--- src/rtl/peri_arb_pkg.sv ---
// Shared types and constants for the peripheral-bus arbiter.
// The forced-completion data word is used only when PERI_ARB_TIMEOUT_EN is defined.
package peri_arb_pkg;

  typedef enum logic [1:0] {
    IDLE  = 2'd0,
    ISSUE = 2'd1,
    WAIT  = 2'd2
  } arb_state_e;

  localparam logic [31:0] PERI_TIMEOUT_RDATA = 32'hDEAD_BEEF;
  localparam int unsigned PERI_TO_CNT_W      = 16;
  localparam int unsigned PERI_ID_W_MIN      = 1;

  // Owner-id width for a given PE count; never narrower than one bit.
  function automatic int unsigned peri_id_w(input int unsigned num_pe);
    return (num_pe > 2) ? $clog2(num_pe) : PERI_ID_W_MIN;
  endfunction

endpackage

--- src/rtl/peri_rr_pick.sv ---
// Combinational rotate-priority picker: first set request at or after ptr,
// wrapping from NUM_PE-1 back to 0.
module peri_rr_pick
  import peri_arb_pkg::*;
#(
  parameter int unsigned NUM_PE = 3,
  parameter int unsigned ID_W   = peri_id_w(NUM_PE)
) (
  input  logic [NUM_PE-1:0] req,
  input  logic [ID_W-1:0]   ptr,
  output logic              valid,
  output logic [ID_W-1:0]   idx
);

  int unsigned     cand;
  logic [ID_W-1:0] cand_id;

  always_comb begin
    valid   = 1'b0;
    idx     = '0;
    cand    = 0;
    cand_id = '0;
    for (int unsigned i = 0; i < NUM_PE; i++) begin
      cand    = (32'(ptr) + i) % NUM_PE;
      cand_id = ID_W'(cand);
      if (!valid && req[cand_id]) begin
        valid = 1'b1;
        idx   = cand_id;
      end
    end
  end

endmodule

--- src/rtl/peri_arbiter.sv ---
// Round-robin arbiter sharing one peripheral bus among NUM_PE requesters.
// Define PERI_ARB_TIMEOUT_EN to force completion after TIMEOUT_CYC WAIT cycles.
module peri_arbiter
  import peri_arb_pkg::*;
#(
  parameter int unsigned NUM_PE      = 3,
  parameter int unsigned TIMEOUT_CYC = 255
) (
  input  logic                           i_clk,
  input  logic                           i_rst_n,
  input  logic [NUM_PE-1:0]              i_pe_rden,
  input  logic [NUM_PE-1:0]              i_pe_wren,
  input  logic [NUM_PE*32-1:0]           i_pe_addr,
  input  logic [NUM_PE*32-1:0]           i_pe_wdata,
  input  logic [NUM_PE*4-1:0]            i_pe_wstrb,
  output logic [NUM_PE-1:0]              o_pe_gnt,
  output logic [NUM_PE-1:0]              o_pe_ready,
  output logic [31:0]                    o_pe_rdata,
  output logic                           o_peri_rden,
  output logic                           o_peri_wren,
  output logic [31:0]                    o_peri_addr,
  output logic [31:0]                    o_peri_wdata,
  output logic [3:0]                     o_peri_wstrb,
  output logic [peri_id_w(NUM_PE)-1:0]   o_peri_pe_id,
  input  logic [31:0]                    i_peri_rdata,
  input  logic                           i_peri_ready,
  output logic                           o_timeout
);

  localparam int unsigned     ID_W    = peri_id_w(NUM_PE);
  localparam logic [ID_W-1:0] LAST_ID = ID_W'(NUM_PE - 1);

  typedef logic [PERI_TO_CNT_W-1:0] to_cnt_t;

  arb_state_e        state_q, state_d;
  logic [ID_W-1:0]   ptr_q;
  logic [ID_W-1:0]   pick_idx;
  logic              pick_valid;
  logic [NUM_PE-1:0] pend;
  logic              load;
  logic              done;
  logic              to_hit;

  logic [NUM_PE-1:0] gnt_d, ready_d;
  logic              rden_d, wren_d, to_d;
  logic [31:0]       rdata_d;

  assign pend = i_pe_rden | i_pe_wren;

  peri_rr_pick #(
    .NUM_PE (NUM_PE),
    .ID_W   (ID_W)
  ) u_pick (
    .req   (pend),
    .ptr   (ptr_q),
    .valid (pick_valid),
    .idx   (pick_idx)
  );

  assign load = (state_q == IDLE) && pick_valid;
  assign done = ((state_q == ISSUE) && i_peri_ready) ||
                ((state_q == WAIT)  && (i_peri_ready || to_hit));

`ifdef PERI_ARB_TIMEOUT_EN
  to_cnt_t to_cnt_q;

  // Cleared while issuing so it reads zero on the first WAIT cycle.
  always_ff @(posedge i_clk) begin
    if (!i_rst_n) begin
      to_cnt_q <= '0;
    end else if (state_q == ISSUE) begin
      to_cnt_q <= '0;
    end else if ((state_q == WAIT) && !done) begin
      to_cnt_q <= to_cnt_q + 1'b1;
    end
  end

  assign to_hit = (state_q == WAIT) && (to_cnt_q == to_cnt_t'(TIMEOUT_CYC - 1));
`else
  logic unused_timeout_cfg;

  assign unused_timeout_cfg = ^to_cnt_t'(TIMEOUT_CYC);
  assign to_hit             = 1'b0;
`endif

  always_ff @(posedge i_clk) begin
    if (!i_rst_n) begin
      state_q <= IDLE;
    end else begin
      state_q <= state_d;
    end
  end

  always_comb begin
    state_d = state_q;
    unique case (state_q)
      IDLE:    if (pick_valid) state_d = ISSUE;
      ISSUE:   state_d = i_peri_ready ? IDLE : WAIT;
      WAIT:    if (done) state_d = IDLE;
      default: state_d = IDLE;
    endcase
  end

  // Next values of the registered outputs; a ready wins over a same-cycle timeout.
  always_comb begin
    gnt_d   = '0;
    ready_d = '0;
    rden_d  = 1'b0;
    wren_d  = 1'b0;
    to_d    = 1'b0;
    rdata_d = '0;
    if (load) begin
      gnt_d[pick_idx] = 1'b1;
      wren_d          = i_pe_wren[pick_idx];
      rden_d          = !i_pe_wren[pick_idx];
    end
    if (done) begin
      ready_d[o_peri_pe_id] = 1'b1;
      if (i_peri_ready) begin
        rdata_d = i_peri_rdata;
      end else begin
        rdata_d = PERI_TIMEOUT_RDATA;
        to_d    = 1'b1;
      end
    end
  end

  always_ff @(posedge i_clk) begin
    if (!i_rst_n) begin
      ptr_q <= '0;
    end else if (load) begin
      ptr_q <= (pick_idx == LAST_ID) ? '0 : pick_idx + 1'b1;
    end
  end

  always_ff @(posedge i_clk) begin
    if (!i_rst_n) begin
      o_pe_gnt     <= '0;
      o_pe_ready   <= '0;
      o_pe_rdata   <= '0;
      o_peri_rden  <= 1'b0;
      o_peri_wren  <= 1'b0;
      o_peri_addr  <= '0;
      o_peri_wdata <= '0;
      o_peri_wstrb <= '0;
      o_peri_pe_id <= '0;
      o_timeout    <= 1'b0;
    end else begin
      o_pe_gnt    <= gnt_d;
      o_pe_ready  <= ready_d;
      o_pe_rdata  <= rdata_d;
      o_peri_rden <= rden_d;
      o_peri_wren <= wren_d;
      o_timeout   <= to_d;
      if (load) begin
        o_peri_addr  <= i_pe_addr[32*pick_idx +: 32];
        o_peri_wdata <= i_pe_wdata[32*pick_idx +: 32];
        o_peri_wstrb <= i_pe_wstrb[4*pick_idx +: 4];
        o_peri_pe_id <= pick_idx;
      end
    end
  end

endmodule
--- config.mk ---
export PLATFORM = ihp-sg13g2
export DESIGN_NAME = peri_arbiter
export DESIGN_NICKNAME = d
export VERILOG_FILES = /design/src/rtl/peri_arb_pkg.sv /design/src/rtl/peri_rr_pick.sv /design/src/rtl/peri_arbiter.sv
export SDC_FILE = /design/constraint.sdc
export NUM_CORES = 1
export LEC_CHECK = 0
export BUFFER_PORTS_ARGS = -buffer_cell sg13g2_buf_2
export CAP_MARGIN = 20
export CORE_MARGIN = 24
export CORE_UTILIZATION = 45
export CTS_CLUSTER_DIAMETER = 200
export CTS_CLUSTER_SIZE = 8
export DETAILED_ROUTE_END_ITERATION = 12
export PLACE_DENSITY = 0.86
export SYNTH_ARGS = -nofsm -noshare
export SYNTH_HDL_FRONTEND = slang
export SYNTH_SLANG_ARGS = --single-unit
--- constraint.sdc ---
create_clock -name i_clk -period 2.55 [get_ports i_clk]
set_input_delay 0.51 -clock i_clk [delete_from_list [all_inputs] [get_ports i_clk]]
set_output_delay 0.51 -clock i_clk [all_outputs]
set_load 0.02 [all_outputs]
* Word level (Yosys, flattened, before mapping)
Cells that the tools add are included.
Word-level totals: register bits 115, input bits 245, output and inout port bits 111, logic and storage cells 76
Cells by class: $add $sub $neg 3, div/mod/pow operators 3, $lt $le $gt $ge 7, equality and inequality tests 5, shift-type cells 3, mux-type cells 25, bitwise operators 1, reductions and logical operators 16
Operators by type and width (count):
- variable part select 96 x 8 -> 32 bit | 2
- modulo 32 x 2 -> 32 bit, second input constant | 2
- modulo 2 x 2 -> 32 bit, second input constant | 1
- two-way mux 32 bit | 1
- less-than comparator 2 x 3 -> 1 bit, second input constant | 5
- two-way mux 2 bit | 7
- variable part select 12 x 5 -> 4 bit | 1
- two-way mux 1 bit | 10
- binary-select mux 1 bit (select 2 bit) | 4
- logical AND 1 bit | 7
- case mux 2 bit (3 select lines) | 1
- AND reduction 2 bit | 3
- demux 1 bit (select 2 bit) | 2
- == test 2 bit, second input constant | 2
- >= comparator 2 x 1 -> 1 bit, second input constant | 2
- != test 2 bit, second input constant | 2
- adder 2 x 1 -> 3 bit, second input constant | 1
- adder 2 x 2 -> 3 bit, second input constant | 1
- zero test 1 bit | 3
- bitwise OR 3 bit | 1
- AND reduction 3 bit | 1
- adder 2 x 1 -> 2 bit, second input constant | 1
- == test 2 x 1 -> 1 bit, second input constant | 1
- zero test 2 bit | 1
- logical OR 1 bit | 1

* Depth between registers and ports, before layout
Gate-level depths: netlist of run 1.
depth in word-level cells 14, gate-level depth with buffers 8, depth with buffers taken out 5

* Hierarchy
A second synthesis of run 1 with hierarchy kept.
Second synthesis, totals: cell total of the unflattened synthesis 679, area, all modules 12532.0 µm²
By module, submodules not included:
- peri_arbiter | times used 1, cells an instance 669, area an instance 12435.9 µm², sequential area each 5633.7 µm²
- peri_rr_pick | times used 1, cells an instance 10, area an instance 96.2 µm², sequential area each 0.0 µm²

* Worst setup path after synthesis of run 1
OpenSTA, ideal clock, no wires.
path type input to register, start input port i_pe_wren[2], end register o_peri_wdata[21], setup time 122 ps, data arrival time 1285 ps, data required time 2428 ps, path slack 1143 ps, stages 8, buffers on the path 3, cell sequence o21ai_1 > a21oi_2 > nor3_2 > buf_8 > buf_16 > buf_16 > a22oi_1 > a21oi_2
On the way: longest elaborated chain between the ends 11, elaborated cells on any way between the ends 19, those cells by class shift (1); mux (12); bitwise (1); reduce/logical (5)
RTL lines:
- from (decl) | RTL line peri_arbiter.sv:12 | input logic [NUM_PE-1:0] i_pe_wren,
- bitwise OR 3 bit * | RTL line peri_arbiter.sv:48 | assign pend = i_pe_rden | i_pe_wren;
- binary-select mux 1 bit (select 2 bit) | RTL line peri_rr_pick.sv:26 | if (!valid && req[cand_id]) begin
- two-way mux 1 bit (implied by the code) | RTL line peri_rr_pick.sv:26
- two-way mux 1 bit | RTL line peri_rr_pick.sv:26
- zero test 1 bit | RTL line peri_rr_pick.sv:26
- logical AND 1 bit | RTL line peri_rr_pick.sv:26
- two-way mux 1 bit | RTL line peri_rr_pick.sv:26
- zero test 1 bit | RTL line peri_rr_pick.sv:26
- logical AND 1 bit | RTL line peri_rr_pick.sv:26
- two-way mux 2 bit or two-way mux 1 bit (tied branches) | RTL line peri_rr_pick.sv:26
- variable part select 96 x 8 -> 32 bit or logical AND 1 bit (tied branches) | RTL line peri_arbiter.sv:157, peri_arbiter.sv:60
- to (signal assigned) | RTL line peri_arbiter.sv:157 | o_peri_wdata <= i_pe_wdata[32*pick_idx +: 32];
- to (decl) | RTL line peri_arbiter.sv:22 | output logic [31:0] o_peri_wdata,
Mark *: on every way between the ends. The rest lies on a longest branch, timed or not. The select of a mux whose other input is x is not followed. A chain may end at the register's enable or synchronous reset.

* Worst setup path after layout of run 1
start input port i_pe_wren[1], end register o_peri_wdata[4]
The elaborated chain is that of the path after synthesis.

==> out/summary.txt, run 1 <==
Slew Viols, Final -> 0
FP Rows -> 38
Pre-antenna DRT Iters -> 4
Fill count -> 977
Clock network fraction of total power -> 42.1%
Crit Path Max Fanout -> 8
Clk slew on worst S/H paths -> 20 ps
Tapcells -> 0
CP Capture Type -> flop
Gate power share -> 14.1%
RSZ-0062 raised after global routing -> no
Switching power -> 1.34 mW
Clk root buf -> buf_8
Vias in the first global route -> 6121
Deepest clock path buffer count -> 3
Pins over their fanout limit -> 1
CP startpoint kind -> input port
Final nets -> 1304
Die Wd -> 196 um
H-Tree Level Count -> 5
Clock sink total -> 114
Die Ht -> 196 um
Post-Route Skew -> 16.3 ps
Initial Util -> 46.3%
CP bufs+invs -> 3
Tot Pwr -> 6.21 mW
Warnings, synthesis -> 1
First-pass GRT wire length -> 48400 um
P per Cell Area -> 409 nW/um2
Top post-synthesis cells by area -> dfrbpq_1 57%, a21oi_1 12%, a22oi_1 7.6%
Post-CTS setup buffers -> 0
Worst EP required -> 2780 ps
Crit. path cell count -> 8
Crit Path Class -> input port to flop
Worst r2r path cells -> 7
Avg WL per Cell -> 31.6 um
Pint -> 4.87 mW
Worst Path Arrival -> 1820 ps
Synth top area share -> 57.0%
CTS tree -> built
Synthesis-to-layout area growth -> 54.9%
Leakage power -> 499 nW
Most common cell in the netlist -> a21oi_1
Worst-Skew Late Latency -> 370 ps
RR Startpoint -> ptr_q[0]$_SDFFE_PN0P_
Pin count of the biggest net entering global routing -> 17
Die area -> 38200 um2
Final WL -> 33900 um
Synthesized cell area -> 9800 um2
Gp weighted congestion -> 0.653
Core area -> 21200 um2
Post-route cell area -> 15200 um2
Crit path largest cell delay -> 250 ps
Layout cell share with drive strength beyond 1 -> 39.5%
Least-Margin Pin Slew -> 255 ps
Non-Filler Instances -> 1071
Worst path cell trace -> buf_2, nor2_1, o21ai_1, o21ai_1, buf_1, buf_1, a21oi_1, a21oi_1
Synth Register Bits -> 114
# Max-Cap Violations -> 0
DP Wirelength -> 27000 um
Mapped Cells -> 523
Switching part of the total -> 21.6%
Sequential Power Share -> 43.7%
Count of final setup violators -> 0
Worst rel slew slack -> 89.8%
Wire length on Metal2 -> 17200 um
Sequential share of the synthesized area -> 57.0%
Synth top cells by count -> 127 x a21oi_1, 114 x dfrbpq_1, 74 x o21ai_1, 69 x a22oi_1, 38 x and2_1
Dpl cells -> 1008
PnR worst setup slack -> 963 ps
WL Metal3 -> 16000 um
GRT Residual Overflow -> 0
CTS Buf Count -> 49
Worst IR drop on VDD -> 4.95 mV
Fmax -> 0.630 GHz
Post-DP Area -> 13600 um2
Pre-CTS setup slack -> 605 ps
Cts hold-fix bufs -> 0
Number of DRC markers in iteration 0 -> 460
Final Cycle Share -> 62.3%
Area leader, netlist -> dfrbpq_1
Failing checks -> fanout limit
Vias per inst -> 5.45
Mapped Avg Cell Area -> 18.7 um2
Top FF cell, synth -> dfrbpq_1
Final Hold Fails -> 0
Post-CTS Resized -> 0
Setup_tns -> 0 ps
Gr usage total -> 11.4%
Residual DRC -> 0
Via count -> 5837
Fin crit period -> 1590 ps
Reg2reg setup slack -> 1000 ps
Crit path max-delay family -> compound AO/OA/AOI/OAI gates
Outcome -> finished with violations
Crit-path slowest cell -> o21ai_1
PortBufs -> 355
Setup crit end -> o_peri_wdata[4]$_SDFFE_PN0P_
Initial antenna violation count -> 0
I/O Pins -> 356
Antenna viol nets, final -> 0
Metal4 Routed Length -> 649 um
Post-synth cell types -> 29
Reg2reg end -> o_peri_wdata[4]$_SDFFE_PN0P_
# diodes -> 0
CP Launch Point -> i_pe_wren[1]
Hold crit path type -> input port to flop
flip-flops by register name, summed over array words and instances (netlist names):
signal / count
o_peri_addr: 32
o_peri_wren: 1
o_peri_wdata: 32
state_q: 2
o_peri_wstrb: 4
o_timeout: 1
o_pe_ready: 3
o_peri_pe_id: 2
ptr_q: 1
o_peri_rden: 1
o_pe_rdata: 32
o_pe_gnt: 3
area by class of cell:
class | instances | area, um2 | share of cell area, %
multi-input combinational | 350 | 3420 | 22.5
tie | 115 | 835 | 5.50
sequential | 114 | 5580 | 36.8
clock buffer | 49 | 1500 | 9.91
inverter | 3 | 16.3 | 0.108
clock inverter | 14 | 76.2 | 0.502
timing repair buffer | 426 | 3740 | 24.7
per-stage QoR:
stage | util, % | hold WS [ps]
global placement | 64.2 | 295
detailed placement | 64.2 | 302
finish | 71.7 | 284
CTS | 71.7 | 273
global route | 71.7 | 252
floorplan | - | 297
layout by cell type (no fill, tap or decap), types with 2 or more instances in the layout:
cell / netlist / routed
buf_2: 6 / 358
a21oi_1: 127 / 127
dfrbpq_1: 114 / 114
tiehi: 1 / 114
o21ai_1: 74 / 74
a22oi_1: 69 / 69
buf_1: 22 / 68
and2_1: 38 / 38
buf_8: 12 / 33
inv_1: 3 / 17
buf_16: 2 / 16
a21oi_2: 11 / 11
nor2b_1: 5 / 5
nor2_1: 5 / 5
nand2_1: 4 / 4
a21o_1: 3 / 3
mux2_1: 2 / 2
nor3_1: 2 / 2
nand2b_1: 2 / 2
metal layers:
layer / up-vias / part of all wire, % / GRT usage (%)
Metal5: - / 0 / 0
Metal4: 0 / 1.9 / 0
Metal3: 139 / 47 / 19.2
Metal2: 2722 / 51 / 27.4
Metal1: 2976 / - / -
power groups by stage:
stage	sequential [mW]	clock, mW	combinational (mW)
4_1_cts	2.72	2.63	0.869
3_5_place_dp	2.73	0	0.857
6_report	2.72	2.62	0.878
5_1_grt	2.73	2.74	0.953
3_3_place_gp	2.73	0	0.845
2_1_floorplan	2.82	0	0.445
cell families after synthesis:
logic type	count (synthesis)	share of synthesized area, %
mux	3	0.574
other cells	2	0.148
flops	114	57.0
buf+inv	57	7.95
simple gates	62	5.87
xor+xnor	1	0.148
compound gates	284	28.3
worst min path at each step:
stage | cells past startpoint | to | from | slack [ps]
6_report | 2 | state_q[1]$_SDFFE_PN0P_ | i_peri_ready | 280
5_1_grt | 2 | o_pe_rdata[22]$_SDFF_PN0_ | i_peri_rdata[22] | 250
2_1_floorplan | 1 | o_pe_ready[0]$_SDFF_PN0_ | o_peri_pe_id[0]$_SDFFE_PN0P_ | 300
3_3_place_gp | 1 | o_pe_ready[1]$_SDFF_PN0_ | o_peri_pe_id[1]$_SDFFE_PN0P_ | 290
4_1_cts | 2 | o_pe_rdata[4]$_SDFF_PN0_ | i_peri_rdata[4] | 270
3_5_place_dp | 1 | o_pe_ready[1]$_SDFF_PN0_ | o_peri_pe_id[1]$_SDFFE_PN0P_ | 300
Power figures use the tool's default switching activity.
==> run 2, diff against run 1 <==
- clock period: 2.55 -> 1.6 ns (I/O delays scaled with it)
==> run 2 against run 1 <==
Compared with the run above: the flow still finishes with violations (fanout limit); worst hold slack lost 200 ps; total power grew 61%; via count grew 1.7%; count of clock-buffer cells in the layout is the same; clock skew shrank 7.4 ps; critical path type is now flop to flop; critical endpoint is now o_peri_wdata[6]$_SDFFE_PN0P_.
==> out/summary.txt, run 2 (synthesized netlist as in run 1, its figures left out) <==
Outcome -> finished with violations
Failing checks -> fanout limit
Worst path cell trace -> nor2b_1, nor2_1, o21ai_1, buf_8, buf_4, buf_1, a21oi_1, a21oi_1
CP bufs+invs -> 3 (unchanged)
Final core utilization -> 72.8% (+1.1 points)
Crit path largest cell delay -> 260 ps (about the same)
Cts hold-fix bufs -> 0 (unchanged)
Wire length on Metal2 -> 17500 um (+1.3%)
Largest registers -> o_pe_rdata (32), o_peri_addr (32), o_peri_wdata (32)
Vias per inst -> 5.49 (+0.79%)
Commonest non-fill, non-tap cell in the layout -> buf_2
Vias in the first global route -> 6206 (+1.4%)
Pre-CTS setup slack -> 47.9 ps (-557 ps)
H-Tree Level Count -> 5 (unchanged)
Clock sink total -> 114 (unchanged)
Setup_tns -> 0 ps (unchanged)
Deepest clock path buffer count -> 3 (unchanged)
Initial Util -> 46.3% (unchanged)
Worst IR drop on VDD -> 19.7 mV (+300%)
FP Rows -> 38 (unchanged)
# diodes -> 0 (unchanged)
Die Ht -> 196 um (unchanged)
DP Wirelength -> 27300 um (+1.1%)
WL Metal3 -> 16300 um (+1.7%)
Footprint of the multi-input gates -> 3420 um2 (unchanged)
Initial antenna violation count -> 0 (unchanged)
Avg WL per Cell -> 32.2 um (+1.7%)
Tapcells -> 0 (unchanged)
Metal2 usage -> 28.3% (+0.88 points)
Die area -> 38200 um2 (unchanged)
# Max-Cap Violations -> 0 (unchanged)
Via count -> 5938 (+1.7%)
Post-CTS setup buffers -> 0 (unchanged)
Worst EP required -> 1830 ps (-950 ps)
Most frequent cells in the layout -> 366 x buf_2, 127 x a21oi_1, 114 x dfrbpq_1, 114 x tiehi, 74 x o21ai_1
Count of final setup violators -> 0 (unchanged)
CTS Buf Count -> 49 (unchanged)
Clk slew on worst S/H paths -> 20 ps (about the same)
Dpl cells -> 1018 (+0.99%)
RSZ-0062 raised after global routing -> no
CP startpoint kind -> flop
Die Wd -> 196 um (unchanged)
Worst-Skew Late Latency -> 370 ps (about the same)
Area taken by flip-flops and latches -> 5580 um2 (unchanged)
Leakage power -> 495 nW (-0.95%)
Pre-antenna DRT Iters -> 5 (+1)
Layout cell share with drive strength beyond 1 -> 41.1% (+1.6 points)
Hold crit path type -> input port to flop
Final WL -> 34800 um (+2.6%)
Least-Margin Pin Slew -> 214 ps (-40.9 ps)
Residual DRC -> 0 (unchanged)
Pin count of the biggest net entering global routing -> 17 (unchanged)
Metal3 usage -> 19.6% (+0.38 points)
Most Used Layer, Global Route -> Metal2
Crit Path Class -> flop to flop
Routing usage on Metal4 -> 0.0458% (+0.046 points)
Pins over their fanout limit -> 1 (unchanged)
Slew Viols, Final -> 0 (unchanged)
Final Hold Fails -> 0 (unchanged)
Fin crit period -> 1380 ps
Gr usage total -> 11.8% (+0.31 points)
Non-Filler Instances -> 1081 (+0.93%)
Worst Path Arrival -> 1600 ps (-220 ps)
Post-Route Skew -> 8.94 ps (-7.40 ps)
Core area -> 21200 um2 (unchanged)
Post-DP Area -> 13800 um2 (+1.7%)
I/O Pins -> 356 (unchanged)
Post-route cell area -> 15400 um2 (+1.6%)
Clk root buf -> buf_8
Metal4 Routed Length -> 1030 um (+59%)
PnR worst setup slack -> 225 ps (-738 ps)
Fmax -> 0.727 GHz
Tot Pwr -> 10.0 mW (+61%)
Final Cycle Share -> 85.9%
Post-CTS Resized -> 0 (unchanged)
P per Cell Area -> 650 nW/um2 (+59%)
Worst rel slew slack -> 91.5% (+1.6 points)
Worst hold margin -> 86.6 ps (-197 ps)
GRT Residual Overflow -> 0 (unchanged)
Synthesis-to-layout area growth -> 57.3%
Crit-path slowest cell -> dfrbpq_1
Most frequent CP cell -> a21oi_1
CP Capture Type -> flop
Final nets -> 1314 (+0.77%)
Fill count -> 934 (-4.4%)
Antenna viol nets, final -> 0 (unchanged)
Gp weighted congestion -> 0.654 (+0.23%)
Crit path max-delay family -> compound AO/OA/AOI/OAI gates
Crit Path Max Fanout -> 8 (unchanged)
PortBufs -> 355 (unchanged)
CTS tree -> built
First-pass GRT wire length -> 49500 um (+2.3%)
Number of DRC markers in iteration 0 -> 376 (-18%)
-- run 2: cell types whose count changed in the layout (fill, tap and decap cells not counted) --
cell / change
buf_1: -11
buf_2: +8
buf_4: +7
buf_8: +6
-- run 2: routing by layer --
layer	vias to the layer above	share of wire (%)
Metal1	2998	-
Metal2	2745	50
Metal3	191	47
Metal4	4	3.0
Metal5	-	0.029
-- run 2: final timing paths --
path | from | to | slack [ps] | depth (start not counted)
worst min-delay path | i_peri_ready | state_q[1]$_SDFFE_PN0P_ | 90 | 2
worst max register to register | ptr_q[0]$_SDFFE_PN0P_ | o_peri_wdata[6]$_SDFFE_PN0P_ | 220 | 8
worst max-delay path | ptr_q[0]$_SDFFE_PN0P_ | o_peri_wdata[6]$_SDFFE_PN0P_ | 220 | 8
worst min register to register | o_peri_pe_id[1]$_SDFFE_PN0P_ | o_pe_ready[1]$_SDFF_PN0_ | 300 | 1
-- run 2: cell type report --
class,instances,share of cell area [%]
multi-input combinational,350,22.2
inverter,3,0.106
clock buffer,49,9.76
tie,115,5.42
clock inverter,14,0.494
sequential,114,36.2
timing repair buffer,436,25.8
-- run 2: worst register-to-register path, delay by kind of cell (launching register included) --
kind	cells	stage delay [ps]
compound gates	3	380
simple gates	2	260
flops	1	260
buf+inv	3	360
-- run 2: where the power goes --
group	switching [mW]	internal (mW)
clock	1.22	2.98
combinational	0.873	0.608
sequential	0.0990	4.23
total	2.20	7.82
==> run 3, diff against run 2 <==
- RECOVER_POWER: default -> 25
==> run 3 against run 2 <==
Compared with the run above: the flow still finishes with violations (fanout limit); die area stayed put; cell count is the same; fmax grew 0.80%; sequential power hardly changed; total power shrank 0.24%; via count increased by 0.20%; critical path depth did not move; highest routed layer unchanged.
==> out/summary.txt, run 3 (synthesized netlist as in run 1, its figures left out) <==
Sequential Power Share -> 43.3% (about the same)
Post-CTS setup buffers -> 0 (unchanged)
Crit Path Class -> flop to flop
Pint -> 7.81 mW (-0.22%)
Pins over their fanout limit -> 1 (unchanged)
Gp weighted congestion -> 0.654 (unchanged)
Crit Path Max Fanout -> 8 (unchanged)
Synthesis-to-layout area growth -> 56.4%
CTS Buf Count -> 49 (unchanged)
Fmax -> 0.733 GHz (+0.80%)
Avg WL per Cell -> 32.1 um (-0.25%)
Number of DRC markers in iteration 0 -> 393 (+4.5%)
Crit path largest cell delay -> 260 ps (about the same)
Tot Pwr -> 10.0 mW (-0.24%)
Worst r2r path cells -> 8 (unchanged)
Deepest clock path buffer count -> 3 (unchanged)
Clock network fraction of total power -> 42.1% (about the same)
WL Metal3 -> 16300 um (about the same)
Die area -> 38200 um2 (unchanged)
I/O Pins -> 356 (unchanged)
FP Rows -> 38 (unchanged)
Most frequent CP cell -> a21oi_1
CP startpoint kind -> flop
Least-Margin Pin Slew -> 218 ps (+3.59 ps)
Worst IR drop on VDD -> 19.7 mV (about the same)
Cts hold-fix bufs -> 0 (unchanged)
Most frequent cells in the layout -> 317 x buf_2, 127 x a21oi_1, 114 x dfrbpq_1, 114 x tiehi, 106 x buf_1
P per Cell Area -> 652 nW/um2 (+0.34%)
Worst hold margin -> 87.5 ps (+0.920 ps)
Hold EP -> state_q[1]$_SDFFE_PN0P_
Clk root buf -> buf_8
Metal2 usage -> 28.3% (unchanged)
Clock sink total -> 114 (unchanged)
GRT Residual Overflow -> 0 (unchanged)
First-pass GRT wire length -> 49500 um (unchanged)
Reg2reg setup slack -> 240 ps (about the same)
RR Startpoint -> ptr_q[0]$_SDFFE_PN0P_
PortBufs -> 355 (unchanged)
Switching part of the total -> 21.9% (about the same)
H-Tree Level Count -> 5 (unchanged)
Final Cycle Share -> 85.3% (-0.68 points)
Routing usage on Metal4 -> 0.0458% (unchanged)
Worst-Skew Late Latency -> 370 ps (about the same)
Commonest non-fill, non-tap cell in the layout -> buf_2
Initial Util -> 46.3% (unchanged)
Layout cell share with drive strength beyond 1 -> 36.5% (-4.5 points)
Final nets -> 1314 (unchanged)
Pin count of the biggest net entering global routing -> 17 (unchanged)
Initial antenna violation count -> 0 (unchanged)
CTS tree -> built
Die Ht -> 196 um (unchanged)
Pre-antenna DRT Iters -> 4 (-1)
Switching power -> 2.19 mW (-0.30%)
Fill count -> 966 (+3.4%)
Most Used Layer, Global Route -> Metal2
Tapcells -> 0 (unchanged)
Worst Path Arrival -> 1590 ps (about the same)
Hold Startpoint -> i_peri_ready
Wire length on Metal2 -> 17400 um (-0.30%)
Core area -> 21200 um2 (unchanged)
DP Wirelength -> 27300 um (unchanged)
Die Wd -> 196 um (unchanged)
Worst rel slew slack -> 91.3% (-0.14 points)
Setup_tns -> 0 ps (unchanged)
# diodes -> 0 (unchanged)
CP Capture Type -> flop
Leakage power -> 493 nW (-0.44%)
Vias in the first global route -> 6206 (unchanged)
Largest registers -> o_pe_rdata (32), o_peri_addr (32), o_peri_wdata (32)
Reg2reg end -> o_peri_wdata[6]$_SDFFE_PN0P_
Worst EP required -> 1830 ps (about the same)
Worst path cell trace -> nor2b_1, nor2_1, o21ai_1, buf_8, buf_4, buf_1, a21oi_1, a21oi_1
Vias per inst -> 5.50 (+0.20%)
Residual DRC -> 0 (unchanged)
Post-Route Skew -> 10.6 ps (+1.70 ps)
# Max-Cap Violations -> 0 (unchanged)
Clk slew on worst S/H paths -> 20 ps (about the same)
Gate power share -> 14.6% (-0.2 points)
Slew Viols, Final -> 0 (unchanged)
RSZ-0062 raised after global routing -> no
Via count -> 5950 (+0.20%)
Metal4 Routed Length -> 965 um (-6.2%)
Final Hold Fails -> 0 (unchanged)
Crit path max-delay family -> compound AO/OA/AOI/OAI gates
Crit-path slowest cell -> dfrbpq_1
CP Launch Point -> ptr_q[0]$_SDFFE_PN0P_
Hold crit path type -> input port to flop
Failing checks -> fanout limit
Count of final setup violators -> 0 (unchanged)
Fin crit period -> 1360 ps (-10.9 ps)
Post-CTS Resized -> 0 (unchanged)
Antenna viol nets, final -> 0 (unchanged)
Gr usage total -> 11.8% (unchanged)
CP bufs+invs -> 3 (unchanged)
Metal3 usage -> 19.6% (unchanged)
Hold Path Cell Cnt -> 2 (unchanged)
Outcome -> finished with violations
Final WL -> 34700 um (-0.25%)
-- run 3: changes by cell type in the layout (fill, tap and decap cells not counted) --
cell | previous run | this run
buf_2 | 366 | 317
buf_1 | 57 | 106
-- run 3: how the worst max path moves through the flow --
stage / end / slack (ps) / cells past startpoint
after floorplan: o_peri_wdata[21]$_SDFFE_PN0P_ / 380 / 8
after global placement: o_peri_wdata[4]$_SDFFE_PN0P_ / 100 / 8
after detailed placement: o_peri_addr[20]$_SDFFE_PN0P_ / 50 / 8
after CTS: o_peri_addr[14]$_SDFFE_PN0P_ / 250 / 7
after global routing: o_peri_addr[0]$_SDFFE_PN0P_ / 130 / 7
final: o_peri_wdata[6]$_SDFFE_PN0P_ / 240 / 8
-- run 3: area by class of cell --
cell class                      count  area (um2)  area share (%)
Clock inverter                     14        76.2           0.497
Timing Repair Buffer              436        3890            25.4
Sequential cell                   114        5580            36.4
Inverter                            3        16.3           0.107
Tie cell                          115         835            5.45
Clock buffer                       49        1500            9.82
Multi-Input combinational cell    350        3420            22.3
-- run 3: layer usage --
metal   part of all wire, %  up-vias
Metal1                    -     2998
Metal2                   50     2763
Metal3                   47      187
Metal4                  2.8        2
Metal5                0.098        -
-- run 3: power groups by stage --
stage | combinational, mW | sequential [mW] | clock [mW]
5_1_grt | 1.59 | 4.35 | 4.38
6_report | 1.46 | 4.33 | 4.20
3_5_place_dp | 1.44 | 4.36 | 0
2_1_floorplan | 0.709 | 4.50 | 0
4_1_cts | 1.46 | 4.33 | 4.23
3_3_place_gp | 1.42 | 4.34 | 0
-- run 3: metrics by stage --
| stage | instances | util, % | area (um2) | setup WS (ps) |
|---|---|---|---|---|
| after global routing | 1081 | 72.4 | 15300 | 129 |
| after global placement | 1018 | 65.3 | 13800 | 104 |
| after CTS | 1081 | 72.8 | 15400 | 249 |
| after detailed placement | 1018 | 65.3 | 13800 | 47.9 |
| after floorplan | 636 | - | 10600 | 383 |
| final | 1081 | 72.4 | 15300 | 236 |
